===== config.mk =====
export PLATFORM = ihp-sg13g2
export DESIGN_NAME = mimo_gearbox
export DESIGN_NICKNAME = d
export VERILOG_FILES = /design/src/rtl/mimo_gearbox.sv
export SDC_FILE = /design/constraint.sdc
export NUM_CORES = 1
export LEC_CHECK = 0
export CORE_ASPECT_RATIO = 0.9
export CORE_MARGIN = 30
export CORE_UTILIZATION = 35
export DETAILED_ROUTE_END_ITERATION = 10
export DONT_BUFFER_PORTS = 1
export HOLD_SLACK_MARGIN = 0.1
export PLACE_DENSITY_LB_ADDON = 0.08
export SYNTH_ARGS = -nofsm -noshare
export SYNTH_HDL_FRONTEND = slang
export SYNTH_SLANG_ARGS = --single-unit
export TNS_END_PERCENT = 100

===== constraint.sdc =====
create_clock -name CLK -period 2.7 [get_ports CLK]
set_input_delay 0.54 -clock CLK [delete_from_list [all_inputs] [get_ports CLK]]
set_output_delay 0.54 -clock CLK [all_outputs]
set_load 0.05 [all_outputs]

===== src/rtl/mimo_gearbox.sv =====
// Element-granular multi-in/multi-out width converter over a circular buffer.
// Optional MIMO_GEARBOX_STATS_EN adds high-water mark and sticky ovf/unf flags.
module mimo_gearbox #(
  parameter int ELEM_WIDTH = 8,
  parameter int IN_ELEMS   = 4,
  parameter int OUT_ELEMS  = 16,
  parameter int CAP_ELEMS  = 24
) (
  input  logic                                CLK,
  input  logic                                RST,
  input  logic                                in_enq__ENA,
  input  logic [IN_ELEMS*ELEM_WIDTH-1:0]      in_enq_v,
  input  logic [$clog2(IN_ELEMS+1)-1:0]       in_enq_count,
  output logic                                in_enq__RDY,
  input  logic                                out_deq__ENA,
  input  logic [$clog2(OUT_ELEMS+1)-1:0]      out_deq_count,
  output logic                                out_deq__RDY,
  output logic [OUT_ELEMS*ELEM_WIDTH-1:0]     out_first,
  output logic [$clog2(OUT_ELEMS+1)-1:0]      out_first_count,
  output logic                                out_first__RDY,
  output logic [$clog2(CAP_ELEMS+1)-1:0]      occupancy
`ifdef MIMO_GEARBOX_STATS_EN
  ,
  output logic [$clog2(CAP_ELEMS+1)-1:0]      stat_hwm,
  output logic                                stat_ovf,
  output logic                                stat_unf
`endif
);

  localparam int EW = ELEM_WIDTH;
  localparam int PW = $clog2(CAP_ELEMS);
  localparam int SW = PW + 1;
  localparam int OW = $clog2(CAP_ELEMS + 1);
  localparam int IC = $clog2(IN_ELEMS + 1);
  localparam int OC = $clog2(OUT_ELEMS + 1);

  function automatic logic [PW-1:0] wrap(input logic [SW-1:0] s);
    if (s >= SW'(CAP_ELEMS))
      return PW'(s - SW'(CAP_ELEMS));
    return PW'(s);
  endfunction

  logic [PW-1:0] head;
  logic [OW-1:0] occ;
  logic [EW-1:0] mem [CAP_ELEMS];

  logic          enq_rdy;
  logic          deq_rdy;
  logic          enq_fire;
  logic          deq_fire;
  logic [IC-1:0] enq_n;
  logic [OC-1:0] first_n;
  logic [OC-1:0] deq_n;
  logic [PW-1:0] tail;
  logic [OW-1:0] occ_next;
  logic [OUT_ELEMS*EW-1:0] first;

  assign enq_rdy  = occ <= OW'(CAP_ELEMS - IN_ELEMS);
  assign deq_rdy  = occ != '0;
  assign enq_fire = in_enq__ENA & enq_rdy;
  assign deq_fire = out_deq__ENA & deq_rdy;

  assign enq_n = (in_enq_count > IC'(IN_ELEMS))
               ? IC'(IN_ELEMS) : in_enq_count;
  assign first_n = (occ >= OW'(OUT_ELEMS))
                 ? OC'(OUT_ELEMS) : OC'(occ);
  assign deq_n = (out_deq_count < first_n)
               ? out_deq_count : first_n;

  assign tail = wrap(SW'(head) + SW'(occ));
  assign occ_next = occ
                  + (enq_fire ? OW'(enq_n) : '0)
                  - (deq_fire ? OW'(deq_n) : '0);

  always_comb begin
    first = '0;
    for (int j = 0; j < OUT_ELEMS; j++) begin
      if (OC'(j) < first_n)
        first[j*EW +: EW] = mem[wrap(SW'(head) + SW'(j))];
    end
  end

  always_ff @(posedge CLK) begin
    if (RST) begin
      head <= '0;
      occ  <= '0;
    end else begin
      if (deq_fire)
        head <= wrap(SW'(head) + SW'(deq_n));
      occ <= occ_next;
    end
  end

  always_ff @(posedge CLK) begin
    if (!RST && enq_fire) begin
      for (int i = 0; i < IN_ELEMS; i++) begin
        if (IC'(i) < enq_n)
          mem[wrap(SW'(tail) + SW'(i))] <= in_enq_v[i*EW +: EW];
      end
    end
  end

  assign in_enq__RDY     = enq_rdy;
  assign out_deq__RDY    = deq_rdy;
  assign out_first__RDY  = deq_rdy;
  assign out_first_count = first_n;
  assign out_first       = first;
  assign occupancy       = occ;

`ifdef MIMO_GEARBOX_STATS_EN
  logic [OW-1:0] hwm;
  logic          ovf;
  logic          unf;

  always_ff @(posedge CLK) begin
    if (RST) begin
      hwm <= '0;
      ovf <= 1'b0;
      unf <= 1'b0;
    end else begin
      if (occ_next > hwm)
        hwm <= occ_next;
      if (in_enq__ENA && !enq_rdy)
        ovf <= 1'b1;
      if (out_deq__ENA && (!deq_rdy || out_deq_count > first_n))
        unf <= 1'b1;
    end
  end

  assign stat_hwm = hwm;
  assign stat_ovf = ovf;
  assign stat_unf = unf;
`endif

endmodule

Word level (Yosys, flattened, before mapping)
Memories as Yosys holds them, arrays and structs flattened. Index checks and enable logic that the tools add are counted. Widths: inputs -> output; s select.

Add/subtract/negate cells: 44. Magnitude comparators: 46. Mux-type cells: 149. Bitwise gates (word level): 2. Reductions and logical operators: 3.

Operators with widths (number): $mux 5 (71); $mux 8 (16); $ge 6x5->1 const B (20); $sub 5x5->5 const B (22); $mux 1 (60); $add 5x4->6 const B (8); $lt 4x5->1 const A (8); $add 5x2->6 const B (4); $add 5x3->6 const B (4); $lt 3x5->1 const A (4); $ge 5x5->1 const B (3); $add 5x1->6 const B (2); $add 5x5->6 (2); $lt 1x5->1 const A (2); $lt 2x5->1 const A (2); $lt 1x3->1 const A (2); $lt 2x3->1 const A (2); $mux 3 (2); $add 5x3->5 (1); $le 5x5->1 const B (1); $lt 5x5->1 (1); $reduce_bool 5->1 (1); $sub 5x5->5 (1); $gt 3x3->1 const B (1); other kinds (3) (4).

Memory bits (writable): 192. Bits of input ports: 44. Word-level logic and storage cells: 247. Register bits after elaboration: 10. Memories: 1. Output and inout bits: 141.

Memory list: mem (words 24, bits a word 8, rd ports 16, clocked after memory_dff 0, wr ports 4, line 45) `logic [EW-1:0] mem [CAP_ELEMS];`.

Logic depth before layout (Yosys ltp)
Gate-level depths: netlist (run 1).

Word-level depth: 12. Depth in mapped cells: 19. Depth with buffers taken out: 10.

Worst setup path after synthesis (run 1)
No wires, ideal clock.

Path kind: reg2out. From: register head[1]. To: output out_first[8]. Arrival: 1.868 ns. Cell stages (with the launch flop): 13. Data required time: 2.160 ns. Path buffers: 6. Slack: 0.292 ns. Cell sequence: dfrbpq_1 -> buf_4 -> buf_8 -> buf_2 -> nand2_1 -> xnor2_1 -> buf_1 -> buf_2 -> buf_1 -> mux2_1 -> nand2b_1 -> o21ai_1 -> a221oi_1.

Cells in the longest elaborated chain, start to end: 8. Elaborated cells on any way between the ends: 10. Those cells by class: add/sub: 2; order compare: 1; mux: 6; memory: 1.

Ends and longest elaborated chain: from (decl) (line 43) `logic [PW-1:0] head;`; from (signal assigned) (line 89) `head <= wrap(SW'(head) + SW'(deq_n));`; $add 5x1->6 * (line 79) `first[j*EW +: EW] = mem[wrap(SW'(head) + SW'(j))];`; $ge 6x5->1 (line 38) `if (s >= SW'(CAP_ELEMS))`; $mux 1 (line 38); $mux 1 (line 78) `if (OC'(j) < first_n)`; $mux 5 * (line 40) `return PW'(s);`; $mux 5 * (line 78); $mem_v2 24x8 *; $mux 8 * (line 78); to (decl) (line 18) `output logic [OUT_ELEMS*ELEM_WIDTH-1:0] out_first,`.

Every way passes the cells marked *; elsewhere a longest branch is shown, timed or not. The select of a mux whose other input is x is not followed.

==> flow_metrics.py, run 1 <==
metrics = {
    "logic_synthesis": {
        "synth.most_common_cell": "mux2_1",
        "seq_area_frac_synth_pct": 20.83,
        "synth.avg_cell_area_um2": 13.34,
        "synth_cell_type_count": 41,
        "yosys-top-cells-area": "mux2_1 28%, dfrbpq_1 21%, o21ai_1 7.6%, nor2_1 5.9%, nand2_1 4.9%",
        "synthTopCellsByCount": "739 x mux2_1, 396 x o21ai_1, 385 x nor2_1",
        "synth_top_area_share_pct": 28.22,
        "synth_flop_cell": "dfrbpq_1",
        "synth_warnings": 1,
        "synth_top_cell_by_area": "mux2_1",
        "netlist_area_um2": 47510,
        "synthCells": 3561,
        "ys_ff_latch": 202,
    },
    "grt": {
        "gr-total-overflow": 0,
        "antenna_found_initial": 0,
        "grt_usage_pct": 13.33,
        "grt_pass1_wl_um": 261100,
        "grt_max_degree": 25,
        "grt_pass1_vias": 27260,
    },
    "placement": {
        "place_congestion": 0.6076,
        "hpwl_um": 158400,
        "io_buffers": 0,
        "place_ws_ps": -17.12,
    },
    "timing": {
        "slew_headroom_pct": 74.14,
        "fmax_mhz": 386.2,
        "final.period_utilization_pct": 95.91,
        "drv_fanout": 0,
        "fin_ws_ps": 110.4,
        "final.setup.tns_ps": 0,
        "fin_skew_ps": 18.08,
        "worst_pin_slew_ps": 648.4,
        "finalHoldViolCount": 0,
        "finalCriticalPeriod_ps": 2590,
        "final_max_slew_viol_count": 0,
        "final-setup-viol-count": 0,
    },
    "cts": {
        "cts_made_buffers": 31,
        "root_buffer": "buf_16",
        "cts_hold_buf": 0,
        "clock-sinks": 202,
        "cts-htree-levels": 2,
        "cts_buffer_depth": 3,
        "cts_tree": "built",
        "clock_latency_ps": 280,
        "clkSlewWorstSetupHoldPaths_ps": 30,
    },
    "die": {
        "start_util_pct": 35.23,
        "core_um2": 134900,
        "io_pins": 185,
        "rows": 92,
        "die_height_um": 409.5,
        "tap_cells": 0,
        "die_w_um": 448.4,
        "fp.dieArea_um2": 183600,
    },
    "layout": {
        "num-nets-final": 3999,
        "area_growth_pct": 12.18,
        "drive_above_1_share_pct": 12.46,
        "n_antenna_cell": 0,
    },
    "drt": {
        "drt_iter0_markers": 2755,
        "metal4_length_um": 15270,
        "via_per_inst": 7.299,
        "dr.pass1.iters": 5,
        "num_vias": 28880,
        "wl_metal2_um": 82030,
        "drcViolationCount": 0,
        "wl_metal3_um": 97970,
        "wirelength_um": 196700,
        "drtAntennaViolNets": 0,
        "wire_per_inst_um": 49.70,
    },
    "setup_path": {
        "slowest_delay_ps": 420,
        "worstPathMaxFanout": 7,
        "worstPathRequired_ps": 2850,
        "crit_slowest_cell": "a221oi_1",
        "cp-end-kind": "flip-flop",
        "cp-start-kind": "flip-flop",
        "cp_data_arrival_time_ps": 2740,
        "crit_top_cell": "buf_1",
        "ff2ff_setup_slack_ps": 110,
        "critical_path_class": "reg -> reg",
        "cp_cell_sequence": "buf_1, buf_1, buf_1, buf_1, or4_1, nand3_1, a221oi_1, buf_8, or2_1, nor2_2, a221oi_1, buf_2, o21ai_1",
    },
    "power_and_ir_drop": {
        "vdd_drop_max_mv": 22.49,
        "pwr-share-seq_pct": 24.5,
        "p_clk_share_pct": 9.6,
        "leakagePower_nw": 5380,
        "cellInternalPower_mw": 16.14,
        "power_density_nw_per_um2": 560.2,
        "comb_power_share_pct": 65.9,
        "net-switching-power_mw": 13.71,
        "swShare_pct": 45.93,
    },
    "run": {
        "max_cap_violations": 0,
    },
    "outcome": {
        "status": "complete, no violations",
    },
    "min_path": {
        "hold_class": "reg -> reg",
    },
}
-- flip-flops by register name, summed over array words and instances (netlist names) --
signal     flops
mem          192
occupancy      5
head           5
-- through the flow --
step | instance area (um^2) | total power, mW | instances | hold WS [ps] | util, %
2_1_floorplan | 48970 | 18.95 | 3762 | 272.0 | -
3_3_place_gp | 50570 | 25.74 | 3875 | 297.6 | 37.49
3_5_place_dp | 50570 | 25.96 | 3875 | 299.7 | 37.49
4_1_cts | 52400 | 29.02 | 3919 | 281.3 | 38.85
5_1_grt | 53300 | 31.30 | 3957 | 277.2 | 39.52
6_report | 53300 | 29.86 | 3957 | 304.4 | 39.52
-- power groups by stage --
stage | registers (mW) | clock network [mW] | logic, mW
3_5_place_dp | 7.31 | 0 | 18.7
4_1_cts | 7.27 | 2.86 | 18.9
6_report | 7.31 | 2.87 | 19.7
3_3_place_gp | 7.29 | 0 | 18.4
2_1_floorplan | 6.34 | 0 | 12.6
5_1_grt | 7.41 | 2.98 | 20.9
-- critical path: cells and delay by family (launching register included) --
family                 cells  cell delay (ps)
AO/OA/AOI/OAI              3              780
buffers and inverters      6             1060
AND/OR/NAND/NOR            4              390
flip-flops                 1              240
-- logic make-up after synthesis --
logic type | count (synthesis) | share of synthesized area (%)
XOR/XNOR | 31 | 0.9471
multiplexers | 739 | 28.22
AND/OR/NAND/NOR | 1141 | 19.81
other | 1 | 0.01528
buffers and inverters | 590 | 11.76
AO/OA/AOI/OAI | 857 | 18.41
flip-flops | 202 | 20.83
-- repair_timing --
item / 4_1_cts / 5_1_grt
cloned: 0 / 0
setup endpoints to repair: 119 / 174
gates resized for setup: 69 / 136
pin swaps: 11 / 30
setup buffers: 9 / 38
-- cell type report --
type / instances / area, um^2
fill: 8766 / 81580
multi-input combinational: 2768 / 32290
timing repair buffer: 648 / 7523
sequential: 202 / 9907
clock buffer: 34 / 1542
clock inverter: 1 / 5.443
tie: 202 / 1466
inverter: 102 / 564.3
-- metal layers --
layer	track usage, %	part of all wire (%)	vias to the layer above
Metal1	-	-	13200
Metal2	28.24	42	14020
Metal3	23.93	50	1586
Metal4	1.391	7.8	79
Metal5	0.2161	0.70	-
-- worst paths after layout --
check | end | cells past startpoint | start
worst max-delay path | mem[16][6] | 13 | head[3]
worst min-delay path | mem[5][5] | 2 | mem[5][5]
worst max register to register | mem[16][6] | 13 | head[3]
worst min register to register | mem[5][5] | 2 | mem[5][5]
-- placed cells by master, fill, tap and decap left out, types with 22 or more instances in the layout --
| cell | netlist | routed |
|---|---|---|
| a21o_1 | 35 | 34 |
| a21oi_1 | 185 | 173 |
| a221oi_1 | 107 | 107 |
| a22oi_1 | 127 | 127 |
| and2_1 | 38 | 38 |
| buf_1 | 256 | 319 |
| buf_16 | 3 | 34 |
| buf_2 | 117 | 114 |
| buf_4 | 74 | 99 |
| buf_8 | 38 | 116 |
| dfrbpq_1 | 202 | 196 |
| inv_1 | 99 | 98 |
| mux2_1 | 739 | 684 |
| mux2_2 | 0 | 55 |
| nand2_1 | 318 | 317 |
| nand2b_1 | 72 | 72 |
| nand3_1 | 71 | 71 |
| nor2_1 | 385 | 380 |
| nor2b_1 | 57 | 55 |
| nor3_1 | 90 | 80 |
| o21ai_1 | 396 | 396 |
| or2_1 | 22 | 22 |
| tiehi | 1 | 202 |
| xnor2_1 | 25 | 25 |
No activity file was read; power rests on OpenSTA's default activity.
==> run 2: changes to the inputs <==
--- a/config.mk
+++ b/config.mk
@@ -5,6 +5,7 @@
 export SDC_FILE = /design/constraint.sdc
 export NUM_CORES = 1
 export LEC_CHECK = 0
+export ABC_AREA = 1
 export CORE_ASPECT_RATIO = 0.9
 export CORE_MARGIN = 30
 export CORE_UTILIZATION = 35
==> run 2 against run 1 <==
Effect of this change:
- clock skew fell by 7.8 ps
- register-to-register slack improved by 20 ps
- first-iteration DRC count rose by 2.6%
- total power rose by 17%
- critical path type is now reg -> out
==> flow_metrics.py, run 2 <==
metrics = {
    "min_path": {
        "hold_end": "mem[2][3]",
        "holdPathStages": 2,
        "hold_class": "reg -> reg",
        "min-delay-start": "mem[2][3]",
    },
    "setup_path": {
        "timing.rr.end": "mem[20][6]",
        "crit_buf_inv": 7,
        "slowest_delay_ps": 220,
        "reg2reg_from": "head[1]",
        "worst-path-stages": 14,
        "ff2ff_setup_slack_ps": 130,
        "crit_slowest_cell": "o21ai_1",
        "r2r_cells": 23,
        "cp_cell_sequence": "buf_8, buf_8, buf_8, buf_2, buf_1, nand2_1, o21ai_1, o21ai_1, o21ai_1, buf_2, nand2b_1, o21ai_1, a21oi_2, buf_8",
        "cp-start-kind": "flip-flop",
        "crit_family": "buffers and inverters",
        "critical_path_class": "reg -> out",
        "worstPathRequired_ps": 2160,
        "cp-end-kind": "output pin",
        "worstPathMaxFanout": 8,
        "cp_data_arrival_time_ps": 2040,
    },
    "placement": {
        "place_congestion": 0.5739,
        "hpwl_um": 162300,
        "io_buffers": 0,
    },
    "logic_synthesis": {
        "synth_cell_type_count": 35,
        "synth_flop_cell": "dfrbpq_1",
        "synth.avg_cell_area_um2": 10.35,
        "synth_warnings": 1,
        "synth.most_common_cell": "nand2_1",
        "synthTopCellsByCount": "1119 x nand2_1, 634 x o21ai_1, 559 x a21oi_1",
        "seq_area_frac_synth_pct": 20.44,
        "synthCells": 4677,
        "ys_ff_latch": 202,
        "synth_top_area_share_pct": 20.44,
        "synth_top_cell_by_area": "dfrbpq_1",
        "netlist_area_um2": 48420,
        "yosys-top-cells-area": "dfrbpq_1 20%, nand2_1 17%, o21ai_1 12%, a21oi_1 10%, nor2_1 8.3%",
    },
    "layout": {
        "n_fill_cell": 9462,
        "largest_register_ffs": 192,
        "drive_above_1_share_pct": 14.83,
        "seq_area_um2": 9899,
        "area_growth_pct": 18.18,
        "final_common_cell": "nand2_1",
        "top_register": "mem",
        "multi_input_area_um2": 32030,
        "num-nets-final": 5401,
        "layout_common_cells": "1110 x nand2_1, 634 x o21ai_1, 522 x nor2_1, 502 x a21oi_1, 481 x buf_1",
        "n_antenna_cell": 0,
    },
    "cts": {
        "cts_tree": "built",
        "clock-sinks": 202,
        "clkSlewWorstSetupHoldPaths_ps": 30,
        "cts_made_buffers": 31,
        "clock_latency_ps": 280,
        "cts_hold_buf": 0,
        "cts_buffer_depth": 3,
        "root_buffer": "buf_16",
        "cts-htree-levels": 2,
    },
    "die": {
        "rows": 93,
        "die_w_um": 452.1,
        "die_height_um": 412.9,
        "io_pins": 185,
        "core_um2": 137700,
        "fp.dieArea_um2": 186600,
        "tap_cells": 0,
        "start_util_pct": 35.16,
    },
    "grt": {
        "grt_max_degree": 17,
        "gr-total-overflow": 0,
        "antenna_found_initial": 0,
        "grt_usage_pct": 13.20,
        "grt_pass1_vias": 30960,
        "grt_pass1_wl_um": 266500,
    },
    "power_and_ir_drop": {
        "power_density_nw_per_um2": 608.3,
        "total_power_mw": 34.81,
        "leakagePower_nw": 5233,
        "vdd_drop_max_mv": 36.01,
    },
    "timing": {
        "finalHoldViolCount": 0,
        "finalCriticalPeriod_ps": 2580,
        "slew_headroom_pct": 78.22,
        "rsz0062_at_grt": "true",
        "fin_skew_ps": 10.23,
        "fin_hold_ws_ps": 295.0,
        "final-setup-viol-count": 0,
        "drv_fanout": 0,
        "final_max_slew_viol_count": 0,
        "final.period_utilization_pct": 95.57,
        "fmax_mhz": 387.5,
        "worst_pin_slew_ps": 546.1,
    },
    "drt": {
        "wirelength_um": 196900,
        "wire_per_inst_um": 36.75,
        "drtAntennaViolNets": 0,
        "via_per_inst": 6.363,
        "dr.pass1.iters": 5,
        "drt_iter0_markers": 2828,
        "drcViolationCount": 0,
        "num_vias": 34100,
    },
    "run": {
        "max_cap_violations": 0,
    },
    "outcome": {
        "status": "complete, no violations",
    },
}
run 2: cell type report:
type | count | share of cell area [%]
sequential | 202 | 17.30
timing repair buffer | 906 | 17.46
inverter | 360 | 3.995
clock buffer | 34 | 2.695
multi-input combinational | 3654 | 55.98
tie | 202 | 2.562
clock inverter | 1 | 0.009513
run 2: logic make-up (layout without fill, tap and decap cells):
logic type,count (synthesis),after routing,synth area share [%]
AO/OA/AOI/OAI,1319,1319,25.52
XOR/XNOR,20,20,0.5996
flip-flops,202,202,20.44
other,1,202,0.01499
AND/OR/NAND/NOR,2260,2260,36.73
multiplexers,55,55,2.061
buffers and inverters,820,1301,14.64
run 2: repair_timing:
action	4_1_cts	5_1_grt
setup buffers	26	93
endpoints found under the hold margin	0	0
resized for setup	97	266
pin swaps	43	127
endpoints found under the setup margin	134	316
run 2: metrics by stage:
stage	instance area, um^2	setup TNS [ps]	instances	util (%)	worst slack (ps)
CTS	55310	-2.458	5268	40.17	-1.437
finish	57220	0	5359	41.56	119.6
detailed placement	53200	-352.8	5207	38.64	-49.75
global placement	53190	0	5205	38.63	31.65
global route	57220	-613.0	5359	41.56	-55.40
floorplan	49880	0	4878	-	254.6
run 2: per-layer routing:
layer	track usage [%]	wire [um]
Metal2	28.83	86500
Metal3	23.12	93450
Metal4	0.8492	13830
Metal5	0.4478	3165
run 2: worst max path at each step:
stage               slack [ps]    startpoint        endpoint
detailed placement         -50       head[1]   out_first[26]
CTS                         -1       head[1]   out_first[79]
global placement            30       head[1]   out_first[36]
finish                     120       head[0]  out_first[100]
global route               -60       head[0]  out_first[100]
floorplan                  250  occupancy[0]       mem[2][6]
run 2: tightest hold or removal path: cells and delay by family, from the launching register on:
family	cells	cell delay, ps
flip-flops	1	180
AND/OR/NAND/NOR	2	80
run 2: where the power goes:
| group | switching, mW | total [mW] | internal, mW |
|---|---|---|---|
| clock network | 1.03 | 2.86 | 1.83 |
| logic | 16.1 | 25.3 | 9.20 |
| registers | 0.845 | 6.62 | 5.77 |
| total | 18.0 | 34.8 | 16.8 |
==> run 3: changes to the inputs <==
--- a/config.mk
+++ b/config.mk
@@ -7,7 +7,6 @@
 export LEC_CHECK = 0
 export ABC_AREA = 1
 export CORE_ASPECT_RATIO = 0.9
-export CORE_MARGIN = 30
 export CORE_UTILIZATION = 35
 export DETAILED_ROUTE_END_ITERATION = 10
 export DONT_BUFFER_PORTS = 1
==> run 3 against run 2 <==
Effect of this change:
- clock power about the same
- global-route usage increased by 1.8 points
- total power decreased by 1.7%
- critical endpoint is now out_first[21]
- largest cell class unchanged
- worst setup slack got worse by 20 ps
==> flow_metrics.py, run 3 (synthesis gave the netlist of run 2 again) <==
metrics = {
    "timing": {
        "rsz0062_at_grt": "true",
        "final-setup-viol-count": 0,
        "finalCriticalPeriod_ps": 2600,
        "final.period_utilization_pct": 96.31,
        "fin_skew_ps": 16.32,
        "drv_fanout": 0,
        "worst_pin_slew_ps": 544.7,
        "final_max_slew_viol_count": 0,
        "fmax_mhz": 384.6,
        "slew_headroom_pct": 78.28,
        "finalHoldViolCount": 0,
        "fin_hold_ws_ps": 307.0,
    },
    "setup_path": {
        "cp-start-kind": "flip-flop",
        "worstPathMaxFanout": 8,
        "crit_family": "buffers and inverters",
        "crit_slowest_cell": "o21ai_1",
        "crit_buf_inv": 6,
        "cp-end-kind": "output pin",
        "critical_path_class": "reg -> out",
        "worstPathRequired_ps": 2160,
        "cp_data_arrival_time_ps": 2060,
        "slowest_delay_ps": 250,
        "cp_cell_sequence": "buf_8, buf_16, buf_2, buf_2, o21ai_1, o21ai_1, o21ai_1, buf_2, nand2_1, nand2_1, a21oi_1, nor3_1, buf_4",
    },
    "grt": {
        "grt_usage_pct": 14.97,
        "grt_pass1_wl_um": 267200,
        "grt_pass1_vias": 31020,
        "antenna_found_initial": 2,
        "grt_max_degree": 17,
        "gr-total-overflow": 0,
    },
    "die": {
        "start_util_pct": 35.55,
        "core_um2": 136200,
        "die_height_um": 387.9,
        "fp.dieArea_um2": 165600,
        "rows": 92,
        "io_pins": 185,
        "die_w_um": 427.1,
        "tap_cells": 0,
    },
    "power_and_ir_drop": {
        "pwr-share-seq_pct": 19.8,
        "net-switching-power_mw": 17.82,
        "total_power_mw": 34.20,
        "comb_power_share_pct": 71.8,
        "p_clk_share_pct": 8.4,
        "swShare_pct": 52.10,
        "power_density_nw_per_um2": 604.9,
        "cellInternalPower_mw": 16.38,
        "leakagePower_nw": 5189,
        "vdd_drop_max_mv": 34.65,
    },
    "drt": {
        "num_vias": 34000,
        "wire_per_inst_um": 37.22,
        "maxUsedRoutingLayer": "Metal5",
        "via_per_inst": 6.403,
        "dr.pass1.iters": 5,
        "wl_metal2_um": 87110,
        "drcViolationCount": 0,
        "drt_iter0_markers": 2869,
        "metal4_length_um": 14740,
        "drtAntennaViolNets": 0,
        "wl_metal3_um": 93080,
        "wirelength_um": 197600,
    },
    "layout": {
        "multi_input_area_um2": 31970,
        "area_growth_pct": 16.78,
        "drive_above_1_share_pct": 13.90,
        "final_common_cell": "nand2_1",
        "layout_common_cells": "1114 x nand2_1, 634 x o21ai_1, 529 x nor2_1, 493 x a21oi_1, 478 x buf_1",
        "largest_register_ffs": 192,
        "seq_area_um2": 9903,
        "n_antenna_cell": 0,
        "n_fill_cell": 9321,
        "finish.utilization_pct": 41.51,
        "num-nets-final": 5353,
        "top_register": "mem",
    },
    "cts": {
        "cts_tree": "built",
        "root_buffer": "buf_16",
        "clock_latency_ps": 280,
        "cts-htree-levels": 2,
        "clkSlewWorstSetupHoldPaths_ps": 30,
        "cts_hold_buf": 0,
        "clock-sinks": 202,
        "cts_made_buffers": 31,
        "cts_buffer_depth": 3,
    },
    "placement": {
        "hpwl_um": 162100,
        "io_buffers": 0,
        "place_congestion": 0.5759,
    },
    "outcome": {
        "status": "complete, no violations",
    },
    "run": {
        "max_cap_violations": 0,
    },
    "min_path": {
        "hold_class": "reg -> reg",
    },
}
-- run 3: cell types whose count changed in the layout (fill, tap and decap cells not counted), sizes merged --
cell / delta
inv: -1
buf: -48
-- run 3: final timing paths --
kind / start / end / slack (ps) / depth (start not counted)
setup / recovery: head[0] / out_first[21] / 100 / 13
hold / removal: mem[8][0] / mem[8][0] / 310 / 2
setup reg to reg: occupancy[0] / mem[11][7] / 150 / 19
hold reg to reg: mem[8][0] / mem[8][0] / 310 / 2
-- run 3: area by class of cell --
class | instances | area share (%)
multi-input combinational | 3654 | 56.54
sequential | 202 | 17.51
timing repair buffer | 858 | 16.59
clock buffer | 34 | 2.728
tie | 202 | 2.593
inverter | 360 | 4.030
-- run 3: worst reg2reg max path: cells and delay by family, from the launching register on --
| kind | cells | stage delay (ps) |
|---|---|---|
| flip-flops | 1 | 200 |
| AND/OR/NAND/NOR | 12 | 1250 |
| XOR/XNOR | 1 | 190 |
| AO/OA/AOI/OAI | 2 | 250 |
| buffers and inverters | 4 | 570 |
-- run 3: through the flow --
step | instances | setup TNS, ps | cell area, um^2 | setup slack, ps
4_1_cts | 5259 | -4.563 | 55080 | -4.563
2_1_floorplan | 4878 | 0 | 49880 | 254.6
6_report | 5310 | 0 | 56540 | 99.56
3_5_place_dp | 5198 | 0 | 52980 | 56.14
5_1_grt | 5310 | -208.6 | 56540 | -53.24
3_3_place_gp | 5197 | 0 | 52980 | 28.93
-- run 3: power groups by stage --
stage | logic (mW) | clock network [mW] | registers (mW)
floorplan | 14.3 | 0 | 6.20
global placement | 22.6 | 0 | 6.81
detailed placement | 22.6 | 0 | 6.82
CTS | 23.2 | 2.88 | 6.79
global route | 26.3 | 3.00 | 6.89
finish | 24.6 | 2.88 | 6.77
-- run 3: what timing repair did --
item / 4_1_cts / 5_1_grt
endpoints found under the setup margin: 130 / 217
hold endpoints to repair: 0 / 0
resized for setup: 90 / 206
setup buffers: 28 / 53
pin swaps: 36 / 82
-- run 3: layer usage --
metal   vias up  track usage (%)
Metal5        -           0.6176
Metal4       90            1.173
Metal2    16030            33.30
Metal3     1557            25.50
Metal1    16320                -
